$ cat src/rtl/vga_ctrl_pkg.sv
// Shared constants and FSM encoding for the board update path.
// Timing values describe the 800x521 frame of the VGA generator.
package vga_ctrl_pkg;

    localparam int NUM_WIDTH = 4;
    localparam int HPIXELS   = 800;
    localparam int VLINES    = 521;
    localparam int VBP       = 31;
    localparam int VFP       = 511;

    typedef enum logic [1:0] {
        IDLE,
        PENDING,
        COMMIT
    } board_fsm_e;

endpackage

$ cat src/rtl/tile_diff.sv
// Per-tile inequality of two 16-tile boards.
// Bit i of diff is set when tile i differs between a and b.
module tile_diff #(
    parameter int NUM_WIDTH = vga_ctrl_pkg::NUM_WIDTH
) (
    input  logic [0:NUM_WIDTH*16-1] a,
    input  logic [0:NUM_WIDTH*16-1] b,
    output logic [0:15]             diff
);

    // Compare every tile slot independently.
    always_comb begin
        diff = '0;
        for (int i = 0; i < 16; i++) begin
            diff[i] = a[i*NUM_WIDTH +: NUM_WIDTH] != b[i*NUM_WIDTH +: NUM_WIDTH];
        end
    end

endmodule

$ cat src/rtl/board_update_ctrl.sv
// Frame-synchronous board update controller: accepts a board, commits at blanking.
// Optional changed-tile highlight is built when BOARD_HIGHLIGHT_EN is defined.
module board_update_ctrl #(
    parameter int NUM_WIDTH = vga_ctrl_pkg::NUM_WIDTH,
    parameter int HPIXELS   = vga_ctrl_pkg::HPIXELS,
    parameter int VFP       = vga_ctrl_pkg::VFP,
    parameter int HL_FRAMES = 8
) (
    input  logic                    dclk,
    input  logic                    clr,
    input  logic [9:0]              hc,
    input  logic [9:0]              vc,
    input  logic                    upd_valid,
    input  logic [0:NUM_WIDTH*16-1] upd_state,
    output logic                    upd_ready,
    output logic [0:NUM_WIDTH*16-1] disp_state,
    output logic                    commit_pulse,
    output logic [7:0]              frame_cnt,
    output logic [0:15]             highlight_mask
);
    import vga_ctrl_pkg::*;

    // An inconsistent timing setup never produces a blanking strobe.
    localparam bit CFG_OK = (VFP > VBP) && (VFP < VLINES) &&
                            (HPIXELS > 0) && (HL_FRAMES > 0);

    board_fsm_e state;
    board_fsm_e state_nx;

    logic                    blank_start;
    logic                    xfer;
    logic                    do_commit;
    logic [0:NUM_WIDTH*16-1] shadow;

    assign blank_start = CFG_OK && (vc == 10'(VFP)) && (hc == 10'd0);

    // State register.
    always_ff @(posedge dclk) begin
        if (clr) state <= IDLE;
        else     state <= state_nx;
    end

    // Next-state: accept in IDLE, wait for blanking, single commit cycle.
    always_comb begin
        state_nx = state;
        case (state)
            IDLE:    if (xfer)        state_nx = PENDING;
            PENDING: if (blank_start) state_nx = COMMIT;
            COMMIT:                   state_nx = IDLE;
            default:                  state_nx = IDLE;
        endcase
    end

    // Handshake and commit strobes decoded from the current state.
    always_comb begin
        upd_ready = (state == IDLE) && !clr;
        xfer      = upd_valid && upd_ready;
        do_commit = (state == PENDING) && blank_start;
    end

    // Shadow capture, display commit and frame counting.
    always_ff @(posedge dclk) begin
        if (clr) begin
            shadow       <= '0;
            disp_state   <= '0;
            commit_pulse <= 1'b0;
            frame_cnt    <= 8'd0;
        end else begin
            commit_pulse <= do_commit;
            if (xfer)        shadow     <= upd_state;
            if (do_commit)   disp_state <= shadow;
            if (blank_start) frame_cnt  <= frame_cnt + 8'd1;
        end
    end

`ifdef BOARD_HIGHLIGHT_EN
    localparam int HLW = $clog2(HL_FRAMES + 1);

    logic [0:15]    diff;
    logic [0:15]    hl_mask;
    logic [HLW-1:0] hl_cnt;

    tile_diff #(
        .NUM_WIDTH(NUM_WIDTH)
    ) u_diff (
        .a   (shadow),
        .b   (disp_state),
        .diff(diff)
    );

    // Capture changed tiles on commit and age them out over blanking strobes.
    always_ff @(posedge dclk) begin
        if (clr) begin
            hl_mask <= '0;
            hl_cnt  <= '0;
        end else if (do_commit) begin
            hl_mask <= diff;
            hl_cnt  <= HLW'(HL_FRAMES);
        end else if (blank_start && hl_cnt != '0) begin
            hl_cnt <= hl_cnt - HLW'(1);
            if (hl_cnt == HLW'(1)) hl_mask <= '0;
        end
    end

    assign highlight_mask = hl_mask;
`else
    assign highlight_mask = '0;
`endif

endmodule

$ cat config.mk
export PLATFORM = asap7
export DESIGN_NAME = board_update_ctrl
export DESIGN_NICKNAME = d
export VERILOG_FILES = /design/src/rtl/vga_ctrl_pkg.sv /design/src/rtl/tile_diff.sv /design/src/rtl/board_update_ctrl.sv
export SDC_FILE = /design/constraint.sdc
export NUM_CORES = 1
export LEC_CHECK = 0
export ABC_AREA = 1
export BUFFER_PORTS_ARGS = -buffer_cell BUFx2_ASAP7_75t_R
export CAP_MARGIN = 20
export CORE_ASPECT_RATIO = 0.5
export CORE_UTILIZATION = 58
export CORNER = TC
export CTS_CLUSTER_SIZE = 12
export DETAILED_ROUTE_END_ITERATION = 8
export GPL_TIMING_DRIVEN = 0
export PLACE_DENSITY = 0.85
export RECOVER_POWER = 50
export SYNTH_ARGS = -nofsm -noshare
export SYNTH_HDL_FRONTEND = slang
export SYNTH_SLANG_ARGS = --single-unit
export TNS_END_PERCENT = 10
$ cat constraint.sdc
# times in ps, capacitances in fF
create_clock -name dclk -period 409 [get_ports dclk]
set_input_delay 20.45 -clock dclk [delete_from_list [all_inputs] [get_ports dclk]]
set_output_delay 20.45 -clock dclk [all_outputs]
set_load 1 [all_outputs]
======== After elaboration in Yosys (flattened, before gate mapping) ========
Index checks and enable logic that the tools add are counted.
operators by class
  $add $sub $neg .......................... 1
  muxes and demuxes ....................... 3
  eq/ne operators ......................... 4
  reductions and logical operators ........ 8
operators with widths
  operator             number
  $eq 10x9->1 const B  1
  $logic_not 10->1     1
  $add 8x1->8 const B  1
  $logic_and 1x1->1    4
  $mux 2               2
  $ne 2x2->1 const B   2
  $pmux 2 s2           1
  $eq 2x1->1 const B   1
  $logic_not 2->1      1
  $reduce_and 2->1     1
  $logic_not 1->1      1
word-level totals
  output and inout bits ................... 90
  bits of input ports ..................... 87
  flip-flop bits (word level) ............. 139

======== Depth between registers and ports, before layout ========
Gate-level depths: netlist (run 1).
  depth after elaboration ................. 5
  mapped depth ............................ 11

======== Worst setup path after synthesis (run 1) ========
OpenSTA, ideal clock, no wires.
  kind .................................... flip-flop to flip-flop
  start point ............................. reg state[1]
  end point ............................... reg disp_state[1] in the netlist's numbering
  buffers on the path ..................... 2
  slack ................................... 181.5 ps
  arrival ................................. 206.0 ps
  stages on the path, launching flop included .. 8
  data required time ...................... 387.5 ps
  period minus slack after synthesis ...... 227.5 ps
  cells stage by stage .................... DFFHQNx1 INVx1 NOR2x1 INVx1 BUFx2 BUFx2 OAI21x1 AOI21x1
on the way
  word-level cells in the longest chain between the ends .. 2
ends and longest elaborated chain
  element                 line                     source
  start, declared         board_update_ctrl.sv:27  board_fsm_e state;
  start signal, assigned  board_update_ctrl.sv:40  else state <= state_nx;
  $eq 2x1->1              board_update_ctrl.sv:58  do_commit = (state == PENDING) && blank_start;
  $logic_and 1x1->1       board_update_ctrl.sv:58
  end signal, assigned    board_update_ctrl.sv:71  if (do_commit) disp_state <= shadow;
  end, declared           board_update_ctrl.sv:16  output logic [0:NUM_WIDTH*16-1] disp_state,
Every way passes these cells.
A chain may end at the register's enable or synchronous reset.

======== Worst setup path in the final report (run 1) ========
  start point ............................. reg state[0]
  end point ............................... reg shadow[6] in the netlist's numbering
on the way
  word-level cells in the longest chain between the ends .. 3
ends and longest elaborated chain
  element               line                     source
  $logic_not 2->1       board_update_ctrl.sv:56  upd_ready = (state == IDLE) && !clr;
  $logic_and 1x1->1     board_update_ctrl.sv:56
  $logic_and 1x1->1     board_update_ctrl.sv:57  xfer = upd_valid && upd_ready;
  end signal, assigned  board_update_ctrl.sv:70  if (xfer) shadow <= upd_state;
  end, declared         board_update_ctrl.sv:33  logic [0:NUM_WIDTH*16-1] shadow;
Every way passes these cells.

==> results.yml, run 1 <==
cts:
  cts_root_buf: "BUFx4"
  numCtsBuffers: 17
  ctsHtreeMaxLevel: 4
  cts_tree: "done"
  clk_latency_ps: 82
  clk_pin_slew_ps: 16
  clock-sinks: 139
  cts_resized: 0
  cts_buffer_depth: 2
final_layout:
  nets: 1154
  multi_input_comb_area_um2: 44.7
  n_antenna_cell: 0
  drive_gt1_share_pct: 38.8
  seq_area_um2: 40.5
  layout_common_cells: "277 x BUFx2, 208 x INVx1, 139 x DFFHQNx1"
  fillers: 807
  mostFrequentLayoutCell: "BUFx2"
  fin_area_um2: 127
  area_growth_pct: 24.0
yosys:
  syn_area_um2: 102
  yosysWarningCount: 1
  synth.yosys.seq_area_share_pct: 39.7
  avgSynthCellArea_um2: 0.127
  synth_cells: 807
  synth.distinct_cells: 25
  ys_ff_latch: 139
sta:
  finClkSkew_ps: 4.49
  slew_viol_final: 0
  timing.final.hold_violations: 0
  tightest_slew_ps: 74.4
  fin_ws_ps: 131
  finalSetupViolations: 0
  fmax_mhz: 3590
  fin_setup_tns_ps: 0
  fin_crit_ps: 278
  maxSlewHeadroom_pct: 76.7
  fin_crit_sh_pct: 68.1
  rsz0062_at_grt: "false"
flow_run:
  maxCapViolations: 0
global_route:
  grt_first_pass_wirelength_mm: 3.24
  grt_max_degree: 17
  grtUsageTotal_pct: 10.7
  grt_pass1_vias: 7149
  grt_remaining_overflow: 0
detailed_routing:
  wl_per_cell_um: 1.72
  drtIter0Drc: 212
  ant_nets: 0
  drc: 0
  drt-pass1-iter-count: 6
  wl_mm: 1.97
  drt-vias-per-instance: 6.33
  via_count: 7251
setup_path:
  critPathRequiredTime_ps: 483
  cp-start-kind: "register"
  cpMaxStageDelayCell: "DFFHQNx1"
  cp_data_arrival_time_ps: 352
  max_stage_delay_ps: 59
  critical_path.cell_chain: "AND3x4 -> AND2x2 -> BUFx2 -> BUFx2 -> NAND2x1 -> OA211x2"
  worstSetupPathType: "register to register"
  cpMostUsedCell: "BUFx2"
  worstSetupEndpointType: "register"
  crit_path_max_fanout: 10
power:
  power.density_mw_per_mm2: 7760
  worst_ir_drop_vdd_mv: 3.59
  p_leak_nw: 119
place:
  port_buffers: 159
  placed_area_um2: 116
  gp_congestion: 0.559
  pre_cts_slack_ps: 161
  hpwlAfterDp_mm: 1.46
floorplanning:
  fp.dieH_um: 11.4
  start_util_pct: 59.5
  ioPinCount: 177
  row_count: 34
  core_um2: 172
  dieArea_um2: 236
  fp.dieW_um: 20.8
status:
  status: "completed"
worst_hold_path:
  hold_path_class: "primary input to register"
[where the power goes]
group	internal, mW	switching, mW
clock	0.281	0.163
sequential	0.421	0.00377
combinational	0.0500	0.0631
total	0.752	0.230
[layer usage]
layer,vias to the layer above,share of wire (%),wire length [um],GRT usage (%)
M6,0,0,0,0
M3,398,48,947,21.9
M1,2987,-,-,-
M4,115,10,204,3.72
M5,0,5.4,107,3.98
M2,3751,36,707,22.4
M7,-,0,0,0
[cells in the mapped netlist]
master | count | share of area, %
INVx1 | 208 | 8.9
OAI21x1 | 65 | 7.4
NAND2x1 | 75 | 6.4
BUFx12f | 7 | 1.8
DFFHQNx1 | 139 | 40
OA211x2 | 64 | 7.3
OA21x2 | 6 | 0.60
OR2x2 | 1 | 0.086
NAND3x1 | 66 | 10
NOR2x1 | 19 | 1.6
AND2x2 | 5 | 0.43
AND4x1 | 1 | 0.10
BUFx2 | 48 | 3.4
INVx3 | 1 | 0.071
AOI21x1 | 67 | 7.7
BUFx4f | 3 | 0.34
BUFx3 | 9 | 0.77
XOR2x2 | 7 | 1.1
TIELOx1 | 1 | 0.043
BUFx5 | 4 | 0.46
AND3x4 | 1 | 0.20
AND2x4 | 1 | 0.14
BUFx6f | 4 | 0.57
AND3x1 | 4 | 0.34
INVx4 | 1 | 0.086
[state kept, by name (all words and copies together), names as in the netlist]
signal        flops
shadow           64
commit_pulse      1
disp_state       64
state             2
frame_cnt         8
[timing repair]
action / in CTS / in global routing
setup buffers: 0 / 0
hold buffers: 67 / 0
hold endpoints to repair: 101 / 0
[through the flow]
step | std cells | power, mW | hold WS (ps) | utilization, %
after floorplan | 822 | 0.517 | 55.3 | -
after global placement | 1049 | 0.540 | 62.6 | 67.8
after detailed placement | 1049 | 0.541 | 63.0 | 67.8
after CTS | 1146 | 0.985 | 1.40 | 74.1
after global routing | 1146 | 1.00 | 0.929 | 73.8
final | 1146 | 0.982 | 3.99 | 73.8
[path summary, 6_finish.rpt]
check | endpoint | startpoint | slack, ps | depth (start not counted)
setup / recovery | shadow[6] | state[0] | 131 | 6
hold / removal | shadow[4] | upd_state[4] | 4 | 5
setup reg to reg | shadow[6] | state[0] | 131 | 6
hold reg to reg | disp_state[18] | disp_state[18] | 63 | 3
[logic make-up (layout without fill, tap and decap cells)]
family | Yosys count | in the layout | synth area share, %
XOR/XNOR | 7 | 7 | 1.10
other | 1 | 16 | 0.0428
flip-flops | 139 | 139 | 39.7
AND/OR/NAND/NOR | 173 | 173 | 19.7
AO/OA/AOI/OAI | 202 | 202 | 23.0
buffers and inverters | 285 | 541 | 16.4
[layout make-up]
cell class                      instances  area share, %
Clock buffer                           25           4.25
Buffer                                 75           5.61
Inverter                              210           7.32
Tap cell                               68           1.57
Timing Repair Buffer                  226           13.0
Sequential cell                       139           32.0
Clock inverter                          5          0.357
Multi-Input combinational cell        382           35.3
Tie cell                               16          0.553
[worst max-delay path, delay by kind of cell (launching register included)]
family,cells,cell delay [ps]
AOI/OAI and AO/OA,1,37
buffers and inverters,2,101
and+or+nand+nor,3,70
DFF,1,59
(Power assumes the default switching activity.)
==> run 2: changes to the inputs <==
CORE_UTILIZATION = 56   (was 58)
PLACE_DENSITY = 0.83   (was 0.85)
clock period = 270 ps   (was 409 ps; I/O delays follow)
==> run 2 against run 1 <==
  * Maximum frequency up 9.4%
  * Hold slack worse by 1.7 ps
  * Non-clock buffer count rose by 62
  * Critical path type unchanged
  * Critical endpoint is now shadow[16]
==> results.yml, run 2 (synthesis gave the netlist of run 1 again) <==
status:
  status: "completed"
final_layout:
  drive_gt1_share_pct: 42.2
  mostFrequentLayoutCell: "BUFx2"
  final_cells: 1212
  layout_common_cells: "340 x BUFx2, 208 x INVx1, 139 x DFFHQNx1"
  n_antenna_cell: 0
  nets: 1216
  fin_area_um2: 132
  top_regs: "disp_state (64), shadow (64), frame_cnt (8)"
  area_growth_pct: 29.2
detailed_routing:
  ant_nets: 0
  wl_per_cell_um: 1.72
  drc: 0
  dr_wl_m3_mm: 1.00
  wl_mm: 2.08
  wl_m2_um: 796
  drtIter0Drc: 162
  drt-pass1-iter-count: 4
  drt-vias-per-instance: 6.37
  via_count: 7724
  routed-wl-m4_um: 181
place:
  dpl.cell_count: 1051
  hpwlAfterDp_mm: 1.45
  gp_congestion: 0.553
  port_buffers: 159
  placed_area_um2: 116
setup_path:
  worstSetupEndpointType: "register"
  r2r_slack_ps: 16
  critical_path.cell_chain: "AND3x4 -> AND2x2 -> BUFx2 -> BUFx2 -> OA211x2"
  cpMaxStageDelayCell: "DFFHQNx1"
  max_stage_delay_ps: 59
  critPathRequiredTime_ps: 338
  crit_path_max_fanout: 10
  worstSetupPathType: "register to register"
  cp_top_family: "buffers and inverters"
  cp_data_arrival_time_ps: 322
  crit_buf_inv: 2
  cp-start-kind: "register"
  cpMostUsedCell: "BUFx2"
floorplanning:
  fp.dieW_um: 21.1
  ioPinCount: 177
  dieArea_um2: 244
  fp.dieH_um: 11.5
  core_um2: 180
  row_count: 35
  start_util_pct: 56.7
sta:
  maxSlewHeadroom_pct: 77.1
  rsz0062_at_grt: "false"
  timing.final.hold_violations: 0
  finClkSkew_ps: 5.81
  fin_crit_ps: 254
  tightest_slew_ps: 73.2
  fin_crit_sh_pct: 94.2
  finalSetupViolations: 0
  fmax_mhz: 3930
  slew_viol_final: 0
  fin_setup_tns_ps: 0
  hold-worst-slack_ps: 2.24
global_route:
  grt_max_degree: 17
  grtUsageTotal_pct: 10.7
  grt_pass1_vias: 7616
  grt_first_pass_wirelength_mm: 3.43
  grt_remaining_overflow: 0
power:
  power_mw: 1.55
  p_leak_nw: 125
  power.density_mw_per_mm2: 11700
  worst_ir_drop_vdd_mv: 5.55
cts:
  postCtsSetupBuffers: 0
  clock-sinks: 139
  clk_latency_ps: 83
  cts.hold.buffers_added: 129
  cts_root_buf: "BUFx4"
  numCtsBuffers: 17
  cts_resized: 0
  cts_tree: "done"
  clk_pin_slew_ps: 15
  cts_buffer_depth: 2
  ctsHtreeMaxLevel: 4
flow_run:
  maxCapViolations: 0
worst_hold_path:
  hold_path_class: "primary input to register"
run 2: per-stage QoR:
stage | util [%] | worst slack [ps]
after detailed placement | 64.6 | 22.3
after floorplan | - | 42.5
after CTS | 73.3 | 21.0
final | 73.2 | 15.6
after global routing | 73.2 | 10.1
after global placement | 64.6 | 24.4
run 2: power breakdown:
part	internal [mW]	switching, mW
Clock	0.447	0.265
Combinational	0.0887	0.101
Sequential	0.638	0.00573
run 2: layout make-up:
type | count | area (um^2)
fillers | 865 | 48.3
multi-input cells | 382 | 44.7
flip-flops and latches | 139 | 40.5
repair buffers | 288 | 21.0
inverters | 210 | 9.26
plain buffers | 75 | 7.42
clock buffers | 24 | 5.51
well taps | 70 | 2.04
clock inverters | 8 | 0.744
tie cells | 16 | 0.700
run 2: worst register-to-register path: stages (launching register included):
cell and delay [ps]:
DFFHQNx1 59, AND3x4 32, AND2x2 28, BUFx2 43, BUFx2 44, OA211x2 34
run 2: path summary, 6_finish.rpt:
kind / startpoint / endpoint / depth (start not counted)
max: state[0] / shadow[16] / 5
min: upd_state[15] / shadow[15] / 5
max reg2reg: state[0] / shadow[16] / 5
min reg2reg: disp_state[32] / disp_state[32] / 3
run 2: routing by layer:
metal  vias up  GRT usage [%]  share of wire [%]
M6           0              0                  0
M7           -              0                  0
M2        4037           23.1                 38
M1        3113              -                  -
M4         121           3.25                8.7
M3         453           21.9                 48
M5           0           3.91                4.9
